### config.mk
export PLATFORM = ihp-sg13g2
export DESIGN_NAME = scan_sequencer
export DESIGN_NICKNAME = d
export VERILOG_FILES = /design/src/rtl/scan_sequencer.sv
export SDC_FILE = /design/constraint.sdc
export NUM_CORES = 1
export LEC_CHECK = 0
export BUFFER_PORTS_ARGS = -buffer_cell sg13g2_buf_2
export CAP_MARGIN = 0
export CORE_MARGIN = 20
export CORE_UTILIZATION = 61
export CTS_BUF_LIST = sg13g2_buf_8
export DETAILED_ROUTE_END_ITERATION = 10
export GPL_TIMING_DRIVEN = 0
export PLACE_DENSITY = 0.84
export RECOVER_POWER = 50
export SLEW_MARGIN = 10
export SYNTH_ARGS = -nofsm -noshare
export SYNTH_HDL_FRONTEND = slang
export SYNTH_SLANG_ARGS = --single-unit
### constraint.sdc
create_clock -name clk -period 1.81 [get_ports clk]
set_input_delay 0.181 -clock clk [delete_from_list [all_inputs] [get_ports clk]]
set_output_delay 0.181 -clock clk [all_outputs]
set_load 0.02 [all_outputs]
### src/rtl/scan_sequencer.sv
// scan_sequencer: round-robin channel scanner for a downstream 4:1 mux.
// Each enabled channel is selected for DWELL cycles; disabled channels are
// skipped. Optional blanking between channels is compiled in when the macro
// SCAN_BLANK_EN is defined (BLANK cycles with all strobes low after each
// channel change); without it BLANK is only range-checked.
module scan_sequencer #(
    parameter int unsigned DWELL = 50000,
    parameter int unsigned BLANK = 16
) (
    input  logic       clk,
    input  logic       reset,
    input  logic [3:0] en,
    input  logic       freeze,
    output logic [1:0] sel,
    output logic [3:0] strobe,
    output logic       advance
);

    localparam int unsigned   DW         = $clog2(DWELL);
    localparam logic [DW-1:0] DWELL_LAST = DW'(DWELL - 1);

`ifdef SCAN_BLANK_EN
    localparam int unsigned   BW         = 8;
    localparam logic [BW-1:0] BLANK_LAST = BW'(BLANK - 1);

    typedef enum logic [1:0] {
        S_IDLE     = 2'd0,
        S_DWELL    = 2'd1,
        S_BLANKING = 2'd2
    } state_t;
`else
    typedef enum logic {
        S_IDLE  = 1'b0,
        S_DWELL = 1'b1
    } state_t;
`endif

    // Reject out-of-range configurations at elaboration time.
    if (DWELL < 2 || DWELL > (1 << 24) || BLANK < 1 || BLANK > 255) begin : g_bad_params
        $error("scan_sequencer: DWELL or BLANK parameter out of range");
    end

    state_t        r_state;
    logic [1:0]    r_sel;
    logic [DW-1:0] r_dwell_cnt;
    logic          r_advance;

    state_t        w_state_nxt;
    logic [1:0]    w_sel_nxt;
    logic [DW-1:0] w_dwell_cnt_nxt;
    logic          w_advance_nxt;

`ifdef SCAN_BLANK_EN
    logic [BW-1:0] r_blank_cnt;
    logic [BW-1:0] w_blank_cnt_nxt;
`endif

    logic [1:0]    w_first_ch;   // lowest enabled index at or after r_sel
    logic [1:0]    w_next_ch;    // first enabled index strictly after r_sel
    logic [3:0]    w_strobe;

    // Lowest enabled channel at or after 'start', wrapping 3 -> 0.
    // Returns 'start' when the mask is empty (caller never relies on it then).
    function automatic logic [1:0] f_first_from(input logic [1:0] start,
                                                input logic [3:0] mask);
        logic [1:0] res;
        logic [1:0] idx;
        res = start;
        // Walk offsets 3..0 so the smallest matching offset is written last.
        for (int unsigned k = 4; k > 0; k--) begin
            idx = start + 2'(k - 1);
            if (mask[idx]) begin
                res = idx;
            end
        end
        return res;
    endfunction

    // Channel search results used by the next-state logic.
    always_comb begin
        w_first_ch = f_first_from(r_sel, en);
        w_next_ch  = f_first_from(r_sel + 2'd1, en);
    end

    // Next-state, next-select, counter and advance-pulse logic.
    always_comb begin
        w_state_nxt     = r_state;
        w_sel_nxt       = r_sel;
        w_dwell_cnt_nxt = r_dwell_cnt;
        w_advance_nxt   = 1'b0;
`ifdef SCAN_BLANK_EN
        w_blank_cnt_nxt = r_blank_cnt;
`endif

        if (en == '0) begin
            w_state_nxt     = S_IDLE;
            w_dwell_cnt_nxt = '0;
`ifdef SCAN_BLANK_EN
            w_blank_cnt_nxt = '0;
`endif
        end else if (freeze) begin
            // Hold everything; advance stays low.
        end else begin
            case (r_state)
                S_IDLE: begin
                    w_state_nxt     = S_DWELL;
                    w_sel_nxt       = w_first_ch;
                    w_advance_nxt   = (w_first_ch != r_sel);
                    w_dwell_cnt_nxt = '0;
                end

                S_DWELL: begin
                    if (!en[r_sel]) begin
                        // Current channel withdrawn mid-dwell: hop immediately.
                        w_sel_nxt       = w_next_ch;
                        w_advance_nxt   = 1'b1;
                        w_dwell_cnt_nxt = '0;
`ifdef SCAN_BLANK_EN
                        w_state_nxt     = S_BLANKING;
                        w_blank_cnt_nxt = '0;
`endif
                    end else if (r_dwell_cnt == DWELL_LAST) begin
                        w_dwell_cnt_nxt = '0;
                        // A lone enabled channel simply restarts its dwell.
                        if (w_next_ch != r_sel) begin
                            w_sel_nxt     = w_next_ch;
                            w_advance_nxt = 1'b1;
`ifdef SCAN_BLANK_EN
                            w_state_nxt     = S_BLANKING;
                            w_blank_cnt_nxt = '0;
`endif
                        end
                    end else begin
                        w_dwell_cnt_nxt = r_dwell_cnt + DW'(1);
                    end
                end

`ifdef SCAN_BLANK_EN
                S_BLANKING: begin
                    if (!en[r_sel]) begin
                        // Target withdrawn during blanking: re-target and restart.
                        w_sel_nxt       = w_next_ch;
                        w_advance_nxt   = 1'b1;
                        w_blank_cnt_nxt = '0;
                    end else if (r_blank_cnt == BLANK_LAST) begin
                        w_state_nxt     = S_DWELL;
                        w_blank_cnt_nxt = '0;
                        w_dwell_cnt_nxt = '0;
                    end else begin
                        w_blank_cnt_nxt = r_blank_cnt + BW'(1);
                    end
                end
`endif

                default: begin
                    w_state_nxt     = S_IDLE;
                    w_dwell_cnt_nxt = '0;
                end
            endcase
        end
    end

    // State and counter registers with synchronous active-high reset.
    always_ff @(posedge clk) begin
        if (reset) begin
            r_state     <= S_IDLE;
            r_sel       <= '0;
            r_dwell_cnt <= '0;
            r_advance   <= 1'b0;
`ifdef SCAN_BLANK_EN
            r_blank_cnt <= '0;
`endif
        end else begin
            r_state     <= w_state_nxt;
            r_sel       <= w_sel_nxt;
            r_dwell_cnt <= w_dwell_cnt_nxt;
            r_advance   <= w_advance_nxt;
`ifdef SCAN_BLANK_EN
            r_blank_cnt <= w_blank_cnt_nxt;
`endif
        end
    end

    // Strobe follows the live enable so a withdrawn channel drops instantly.
    always_comb begin
        w_strobe = '0;
        if (r_state == S_DWELL) begin
            w_strobe[r_sel] = en[r_sel];
        end
    end

    assign sel     = r_sel;
    assign strobe  = w_strobe;
    assign advance = r_advance;

endmodule

==> results of run 1 <==
cell type report:
class / count / area (um2) / area share, %
multi-input combinational: 143 / 1510 / 48.2
inverter: 8 / 43.5 / 1.39
buffer: 11 / 143 / 4.57
sequential: 20 / 980 / 31.3
tie: 20 / 145 / 4.63
clock buffer: 5 / 118 / 3.76
timing repair buffer: 25 / 192 / 6.14
final timing paths:
kind / startpoint / to / slack (ns) / cells past startpoint
hold / removal: reset / sel[1]$_SDFFE_PP0P_ / 0.19 / 2
hold reg to reg: r_dwell_cnt[0]$_SDFFE_PP0N_ / r_dwell_cnt[0]$_SDFFE_PP0N_ / 0.31 / 2
setup / recovery: sel[0]$_SDFFE_PP0P_ / sel[0]$_SDFFE_PP0P_ / 0.14 / 8
setup reg to reg: sel[0]$_SDFFE_PP0P_ / sel[0]$_SDFFE_PP0P_ / 0.14 / 8
registers in the layout (all words and copies together), names as in the netlist:
signal and flops:
sel 2, advance 1, r_dwell_cnt 16, r_state 1
per-stage QoR:
stage | power, W | hold slack [ns] | area (um2) | worst slack, ns
floorplan | 0.000746 | 0.234 | 2840 | 0.437
global route | 0.00114 | 0.183 | 3130 | 0.0534
finish | 0.00110 | 0.190 | 3130 | 0.144
CTS | 0.00110 | 0.179 | 3140 | 0.0402
detailed placement | 0.000789 | 0.308 | 3020 | 0.100
global placement | 0.000776 | 0.301 | 2950 | 0.357
worst max-delay path, cell delays in order, from the launching register on:
cell and delay (ns):
dfrbpq_1 0.20, buf_16 0.09, buf_1 0.15, dlygate4sd2_1 0.28, buf_1 0.18, nor4_1 0.20, nor4_1 0.10, nor4_2 0.16
mux2_1 0.18
logic make-up (layout without fill, tap and decap cells):
| logic type | after synthesis | count (layout) | share of synthesized area, % |
|---|---|---|---|
| other cells | 1 | 20 | 0.268 |
| buf+inv | 19 | 49 | 7.32 |
| simple gates | 93 | 93 | 32.6 |
| compound gates | 35 | 35 | 13.4 |
| flops | 20 | 20 | 36.2 |
| mux | 5 | 5 | 4.83 |
| xor+xnor | 10 | 10 | 5.37 |
synthesized netlist by cell type (all sizes together) (4+ instances only):
master / n / share of area [%]
a21o: 6 / 2.8
a21oi: 15 / 5.2
and2: 6 / 2.0
buf: 11 / 5.7
dfrbpq: 20 / 36
inv: 8 / 1.6
nand2: 10 / 2.7
nand2b: 7 / 2.6
nand3: 5 / 1.7
nor2: 23 / 6.3
nor2b: 11 / 3.7
nor3: 4 / 1.6
nor4: 8 / 3.6
o21ai: 9 / 3.0
or2: 5 / 1.7
or4: 4 / 2.1
xor2: 7 / 3.8
power by group through the flow:
stage | clock network, W | registers, W | logic, W
after floorplan | 0 | 0.000626 | 0.000121
after global placement | 0 | 0.000624 | 0.000152
after detailed placement | 0 | 0.000624 | 0.000165
after CTS | 0.000318 | 0.000619 | 0.000167
after global routing | 0.000336 | 0.000620 | 0.000182
final | 0.000312 | 0.000619 | 0.000166
metal layers:
metal,vias up,share of wire [%]
Metal5,-,0.20
Metal4,2,4.3
Metal2,624,52
Metal3,47,44
Metal1,735,-
==> reports/qor.txt, run 1 <==
Metal2 WL: 2.59 mm
Flop pwr share: 56.4%
grt total ovfl: 0
Initial Util: 67.5%
Pleak: 71.6 nW
CTS Buf Count: 5
Metal4 wire length: 217 um
Clock Pin Slew Worst Setup and Hold Paths: 0.03 ns
Placed Instances: 224
DRT Pass-1 Iters: 4
Slew headroom: 87.9%
fmax: 600 MHz
Ant. Diodes: 0
dpl hpwl: 3.80 mm
Core Box Area: 0.00401 mm2
CTS Hold Bufs: 0
CP Launch Type: flop
I/O Buffers: 12
actual slew at the worst max-slew pin: 0.303 ns
layout cell share with drive strength beyond 1: 8.62%
Tot GR Track Use: 6.69%
Resized cells post-CTS: 0
maximum number of pins on one net before global-route repair: 9
I/O Pins: 14
critical path type: reg2reg
Internal: 0.000891 W
P per Cell Area: 350 mW/mm2
CTS tree: done
area growth from synthesis to layout: 15.9%
fill cell count: 172
Yosys cell types: 37
grt Metal3 use: 10.5%
most frequent cells in the layout: buf_1, nor2_1, dfrbpq_1, tiehi, a21oi_1
grt Metal2 use: 17.1%
Final Wtd Congestion: 0.509
register bit total from synthesis: 20
Setup TNS: 0 ns
Max IR drop VDD: 2.73 mV
sw frac: 18.8%
Synth Instances: 183
die width: 107 um
initial antenna violation count: 0
max-cap violation count: 0
post-route clock skew: 0.00302 ns
die outline area: 0.0114 mm2
Tcrit/Tclk final: 92.0%
mapped cell area: 0.00270 mm2
Syn. warnings: 1
DRC violation total after the first TritonRoute iteration: 56
Tap Cells: 0
DR WL/cell: 21.5 um
GR Layer Usage Metal4: 0%
# DRC: 0
Clock Path Buffers: 2
Metal3 wire len: 2.18 mm
latest clock arrival within the worst-skew pair: 0.14 ns
global-route wire length before repair: 8.42 mm
Syn Area/Cell: 14.8 um2
Final ANT Viol Nets: 0
global route hottest layer: Metal2
vias in the first global route: 1,419
dominant synthesized flop cell: dfrbpq_1
combinational group share of total power: 15.1%
Non-Filler Instances: 232
final WL: 5.00 mm
Slew Viols, Final: 0
post-synthesis sequential area ratio: 36.2%
final hold vios: 0
NetSw: 0.000206 W
Clk pwr share: 28.5%
Final Util: 78.2%
endpoint class of the critical path: flop
RSZ-0062 raised after global routing: false
nets: 241
Arr. time, crit path: 1.69 ns
setup repair bufs after CTS: 0
worst hold-check path type: in2reg
Final setup viols: 0
worst-path fanout max: 8
Cell Rows: 16
leading cell type in the layout, fill and taps excluded: buf_1
worst path required time: 1.83 ns
root buf cell: buf_8
vias: 1,408
Die H: 107 um
status: complete, no violations
Tmin final: 1.67 ns
Vias/cell: 6.07
Max H-tree Level: 2
max-fanout violation count: 0
Clock Sink Count: 20
Power figures use the tool's default switching activity.
==> inputs of run 2 (changes only) <==
Settings changed: CORE_UTILIZATION 61 to 65, PLACE_DENSITY 0.84 to 0.88, REMOVE_ABC_BUFFERS set to 1, SLEW_MARGIN 10 to 20.
Clock period 1.81 ns to 2.1 ns, I/O delays scaled along.
==> run 2 against run 1 <==
Compared with the run above: combinational power fell by 23%; power fell by 16%; count of clock-buffer cells in the layout did not move; cell count fell by 3.4%; worst hold slack improved by 0.030 ns; core utilization fell by 0.65 points; critical endpoint unchanged; largest cell class unchanged; highest routed layer is now Metal4.
==> reports/qor.txt, run 2 (same netlist as run 1, synthesis figures left out) <==
status: complete, no violations (unchanged)
I/O Pins: 14 (unchanged)
Setup crit start: sel[1]$_SDFFE_PP0P_ (was sel[0]$_SDFFE_PP0P_)
Biggest register: r_dwell_cnt (unchanged)
Placed Instances: 219 (was 224)
P per Cell Area: 307 mW/mm2 (was 350 mW/mm2)
Largest register FFs: 16 (unchanged)
I/O Buffers: 13 (was 12)
CTS Hold Bufs: 0 (unchanged)
Arr. time, crit path: 1.72 ns (was 1.69 ns)
Slowest Stage Delay on Critical Path: 0.22 ns (was 0.28 ns)
dpl hpwl: 3.63 mm (was 3.80 mm)
die outline area: 0.0109 mm2 (was 0.0114 mm2)
fmax: 589 MHz (was 600 MHz)
endpoint class of the critical path: flop (unchanged)
Pleak: 66.5 nW (was 71.6 nW)
worst hold-check path type: in2reg (unchanged)
root buf cell: buf_8 (unchanged)
Slew headroom: 88.3% (was 87.9%)
setup repair bufs after CTS: 0 (unchanged)
most frequent cells in the layout: buf_1, nor2_1, dfrbpq_1, tiehi, a21oi_1 (unchanged)
Area after DPL: 0.00291 mm2 (was 0.00302 mm2)
CP Launch Type: flop (unchanged)
worst-path fanout max: 8 (unchanged)
Critical Path Most Common Cell: buf_1
initial antenna violation count: 0 (unchanged)
DRC violation total after the first TritonRoute iteration: 103 (was 56)
Final Util: 77.6% (was 78.2%)
RSZ-0062 raised after global routing: false (unchanged)
Clock Pin Slew Worst Setup and Hold Paths: 0.03 ns (about the same)
Hold Crit Start: reset (unchanged)
Non-Filler Instances: 224 (was 232)
Tap Cells: 0 (unchanged)
Clock Sink Count: 20 (unchanged)
Initial Util: 69.5% (was 67.5%)
max-fanout violation count: 0 (unchanged)
nets: 233 (was 241)
global-route wire length before repair: 7.68 mm (was 8.42 mm)
worst path required time: 2.12 ns (was 1.83 ns)
Tmin final: 1.70 ns (was 1.67 ns)
leading cell type in the layout, fill and taps excluded: buf_1 (unchanged)
latest clock arrival within the worst-skew pair: 0.14 ns (about the same)
Final setup viols: 0 (unchanged)
Final Wtd Congestion: 0.453 (was 0.509)
Hold WS: 0.220 ns (was 0.190 ns)
vias: 1,349 (was 1,408)
actual slew at the worst max-slew pin: 0.292 ns (was 0.303 ns)
Tot GR Track Use: 6.33% (was 6.69%)
critical path type: reg2reg (unchanged)
Max IR drop VDD: 2.97 mV (was 2.73 mV)
Setup TNS: 0 ns (unchanged)
die width: 104 um (was 107 um)
Slew Viols, Final: 0 (unchanged)
design area: 0.00302 mm2 (was 0.00313 mm2)
# DRC: 0 (unchanged)
Core Box Area: 0.00389 mm2 (was 0.00401 mm2)
Critical R2R Launch: sel[1]$_SDFFE_PP0P_ (was sel[0]$_SDFFE_PP0P_)
final WL: 4.69 mm (was 5.00 mm)
Vias/cell: 6.02 (was 6.07)
Resized cells post-CTS: 0 (unchanged)
layout cell share with drive strength beyond 1: 6.70% (was 8.62%)
Clock Path Buffers: 2 (unchanged)
DRT Pass-1 Iters: 4 (unchanged)
Ant. Diodes: 0 (unchanged)
Die H: 104 um (was 107 um)
maximum number of pins on one net before global-route repair: 9 (unchanged)
final hold vios: 0 (unchanged)
grt total ovfl: 0 (unchanged)
vias in the first global route: 1,309 (was 1,419)
CTS tree: done (unchanged)
Tcrit/Tclk final: 80.9% (was 92.0%)
Max H-tree Level: 2 (unchanged)
post-route clock skew: 0.00216 ns (was 0.00302 ns)
Cell Rows: 16 (unchanged)
area growth from synthesis to layout: 11.6% (was 15.9%)
DR WL/cell: 21.0 um (was 21.5 um)
Final ANT Viol Nets: 0 (unchanged)
max-cap violation count: 0 (unchanged)
crit-path cells: buf_1 -> buf_1 -> nor2b_1 -> a22oi_1 -> a21oi_2 -> nand2b_2 -> nor4_2 -> mux2_1 (was buf_16 -> buf_1 -> dlygate4sd2_1 -> buf_1 -> nor4_1 -> nor4_1 -> nor4_2 -> mux2_1)
CTS Buf Count: 5 (unchanged)
crit path max-delay cell type: a22oi_1 (was dlygate4sd2_1)
-- run 2: cell count changes in the layout (fill, tap and decap cells not counted), sizes merged --
cell,change
buf,-7
dlygate4sd2,-1
-- run 2: area by class of cell --
type	instances	area, um2
Fill cell	187	873
Inverter	8	43.5
Tie cell	20	145
Sequential cell	20	980
Timing Repair Buffer	28	212
Multi-Input combinational cell	143	1520
Clock buffer	5	118
-- run 2: path summary, 6_finish.rpt --
check	endpoint	cells past startpoint	slack, ns
worst max-delay path	sel[0]$_SDFFE_PP0P_	8	0.40
worst min register to register	r_dwell_cnt[9]$_SDFFE_PP0N_	2	0.32
worst min-delay path	sel[1]$_SDFFE_PP0P_	2	0.22
worst max register to register	sel[0]$_SDFFE_PP0P_	8	0.40
-- run 2: critical path: cells and delay by family, from the launching register on --
family,cells,cell delay (ns)
buf+inv,2,0.39
compound gates,2,0.36
flops,1,0.19
mux,1,0.19
simple gates,3,0.45
-- run 2: stage by stage --
| stage | power (W) | setup WS (ns) |
|---|---|---|
| 2_1_floorplan | 0.000620 | 0.635 |
| 6_report | 0.000925 | 0.402 |
| 3_5_place_dp | 0.000662 | 0.433 |
| 4_1_cts | 0.000931 | 0.415 |
| 5_1_grt | 0.000957 | 0.255 |
| 3_3_place_gp | 0.000648 | 0.481 |
-- run 2: layer usage --
layer / track usage, % / up-vias / routed length (um)
Metal4: 0 / 0 / 195
Metal5: 0 / - / 0
Metal3: 8.71 / 44 / 1850
Metal2: 17.9 / 587 / 2650
Metal1: - / 718 / -
-- run 2: power by group --
part | switching (W) | internal (W)
clock | 0.0000911 | 0.000175
combinational | 0.0000746 | 0.0000528
sequential | 0.00000439 | 0.000527
total | 0.000170 | 0.000755
==> inputs of run 3 (changes only) <==
Settings changed: CORE_ASPECT_RATIO set to 1.2, CORE_UTILIZATION 65 to 55, PLACE_DENSITY 0.88 to 0.79.
Clock period 2.1 ns to 1.4 ns, I/O delays scaled along.
==> run 3 against run 2 <==
Compared with the run above: combinational power grew 65%; cell count grew 3.6%; clock skew shrank 0.0011 ns; first-iteration DRC count grew 4.9%; sequential share of layout area shrank 1.2 points; cell area grew 4.1%; die area grew 11%; critical path depth shrank 1; power grew 53%; non-clock buffer count grew 8; core utilization shrank 9.1 points; flip-flop and latch count is the same; largest power group unchanged.
==> reports/qor.txt, run 3 (same netlist as run 1, synthesis figures left out) <==
status: complete, no violations (unchanged)
grt total ovfl: 0 (unchanged)
fmax: 763 MHz (was 589 MHz)
Slowest Stage Delay on Critical Path: 0.23 ns (was 0.22 ns)
CTS Hold Bufs: 0 (unchanged)
Max H-tree Level: 2 (unchanged)
Ant. Diodes: 0 (unchanged)
cell family with most CP delay: compound AO/OA/AOI/OAI gates (was simple AND/OR/NAND/NOR gates)
vias in the first global route: 1,363 (was 1,309)
max-cap violation count: 0 (unchanged)
Pleak: 106 nW (was 66.5 nW)
worst path required time: 1.41 ns (was 2.12 ns)
maximum number of pins on one net before global-route repair: 9 (unchanged)
Crit path buffers/inverters: 1 (was 2)
design area: 0.00314 mm2 (was 0.00302 mm2)
Die H: 117 um (was 104 um)
DRT Pass-1 Iters: 4 (unchanged)
CTS Buf Count: 5 (unchanged)
Clock Path Buffers: 2 (unchanged)
DR WL/cell: 21.9 um (was 21.0 um)
max-fanout violation count: 0 (unchanged)
Clock Sink Count: 20 (unchanged)
final WL: 5.07 mm (was 4.69 mm)
P per Cell Area: 451 mW/mm2 (was 307 mW/mm2)
Tcrit/Tclk final: 93.6% (was 80.9%)
Metal4 wire length: 247 um (was 195 um)
Metal3 wire len: 1.94 mm (was 1.85 mm)
layout cell share with drive strength beyond 1: 12.5% (was 6.70%)
Slew Viols, Final: 0 (unchanged)
Core Box Area: 0.00458 mm2 (was 0.00389 mm2)
Final Wtd Congestion: 0.453 (about the same)
worst-path fanout max: 8 (unchanged)
latest clock arrival within the worst-skew pair: 0.14 ns (about the same)
Tap Cells: 0 (unchanged)
actual slew at the worst max-slew pin: 0.232 ns (was 0.292 ns)
I/O Buffers: 13 (unchanged)
Slew headroom: 90.7% (was 88.3%)
endpoint class of the critical path: flop (unchanged)
Biggest register: r_dwell_cnt (unchanged)
Tmin final: 1.31 ns (was 1.70 ns)
DRC violation total after the first TritonRoute iteration: 108 (was 103)
crit-path cells: buf_1 -> nor2b_1 -> a22oi_1 -> a21o_1 -> a221oi_1 -> or4_1 -> a21oi_1 (was buf_1 -> buf_1 -> nor2b_1 -> a22oi_1 -> a21oi_2 -> nand2b_2 -> nor4_2 -> mux2_1)
# DRC: 0 (unchanged)
CP Launch Type: flop (unchanged)
Metal2 WL: 2.88 mm (was 2.65 mm)
Vias/cell: 6.23 (was 6.02)
fill cell count: 220 (was 187)
leading cell type in the layout, fill and taps excluded: buf_1 (unchanged)
RSZ-0062 raised after global routing: false (unchanged)
CTS tree: done (unchanged)
Tot GR Track Use: 5.95% (was 6.33%)
Cell Rows: 19 (was 16)
I/O Pins: 14 (unchanged)
area growth from synthesis to layout: 16.2% (was 11.6%)
final hold vios: 0 (unchanged)
root buf cell: buf_8 (unchanged)
Clock Pin Slew Worst Setup and Hold Paths: 0.02 ns (was 0.03 ns)
crit path max-delay cell type: a221oi_1 (was a22oi_1)
footprint of the multi-input gates: 0.00155 mm2 (was 0.00152 mm2)
global-route wire length before repair: 8.21 mm (was 7.68 mm)
Area after DPL: 0.00292 mm2 (was 0.00291 mm2)
worst hold-check path type: in2reg (unchanged)
Final ANT Viol Nets: 0 (unchanged)
die width: 104 um (about the same)
DP Worst Slack: -0.297 ns (was 0.433 ns)
vias: 1,445 (was 1,349)
Final setup viols: 0 (unchanged)
critical path type: reg2reg (unchanged)
post-route clock skew: 0.00104 ns (was 0.00216 ns)
Max IR drop VDD: 8.95 mV (was 2.97 mV)
most frequent cells in the layout: buf_1, nor2_1, tiehi (was buf_1, nor2_1, dfrbpq_1, tiehi, a21oi_1)
Reg area: 983 um2 (was 980 um2)
final worst slack: 0.0892 ns (was 0.402 ns)
die outline area: 0.0121 mm2 (was 0.0109 mm2)
Initial Util: 59.0% (was 69.5%)
Arr. time, crit path: 1.33 ns (was 1.72 ns)
initial antenna violation count: 0 (unchanged)
dpl hpwl: 3.78 mm (was 3.63 mm)
Largest register FFs: 16 (unchanged)
nets: 241 (was 233)
## run 3: final timing paths
check | start | to | slack (ns) | cells after the start
worst max-delay path | sel[0]$_SDFFE_PP0P_ | sel[1]$_SDFFE_PP0P_ | 0.09 | 7
worst min-delay path | reset | sel[1]$_SDFFE_PP0P_ | 0.16 | 2
worst max register to register | sel[0]$_SDFFE_PP0P_ | sel[1]$_SDFFE_PP0P_ | 0.09 | 7
worst min register to register | r_dwell_cnt[0]$_SDFFE_PP0N_ | r_dwell_cnt[0]$_SDFFE_PP0N_ | 0.32 | 2
## run 3: worst register-to-register path: stages, from the launching register on
cell and delay [ns]:
dfrbpq_2 0.21, buf_1 0.19, nor2b_1 0.15, a22oi_1 0.07
a21o_1 0.14, a221oi_1 0.23, or4_1 0.14, a21oi_1 0.06
## run 3: through the flow
| stage | TNS [ns] | std cells | total power, W | utilization, % | hold WS (ns) |
|---|---|---|---|---|---|
| after global placement | -0.546 | 204 | 0.000973 | 61.2 | 0.287 |
| after CTS | 0 | 226 | 0.00140 | 66.7 | 0.146 |
| after global routing | 0 | 232 | 0.00147 | 68.5 | 0.154 |
| after detailed placement | -2.16 | 220 | 0.000994 | 63.7 | 0.295 |
| final | 0 | 232 | 0.00142 | 68.5 | 0.156 |
| after floorplan | -0.0714 | 191 | 0.000929 | - | 0.193 |
## run 3: area by class of cell
class	instances	area share, %
inverter	8	1.44
timing repair buffer	36	9.65
tie	20	4.62
sequential	20	31.3
multi-input combinational	143	49.2
clock buffer	5	3.76
## run 3: per-layer routing
layer | global-route usage, % | vias up | share of wire, %
Metal3 | 8.35 | 57 | 38
Metal2 | 16.5 | 650 | 57
Metal1 | - | 738 | -
Metal5 | 0 | - | 0
Metal4 | 0 | 0 | 4.9
## run 3: repair_timing
| action | 4_1_cts | 5_1_grt |
|---|---|---|
| setup endpoints to repair | 18 | 17 |
| pin swaps | 2 | 5 |
| setup buffers | 3 | 6 |
| gates resized for setup | 5 | 8 |
## run 3: where the power goes
| part | switching [W] | internal (W) | total, W |
|---|---|---|---|
| combinational | 0.000116 | 0.0000941 | 0.000210 |
| clock | 0.000138 | 0.000262 | 0.000401 |
| sequential | 0.0000115 | 0.000792 | 0.000804 |
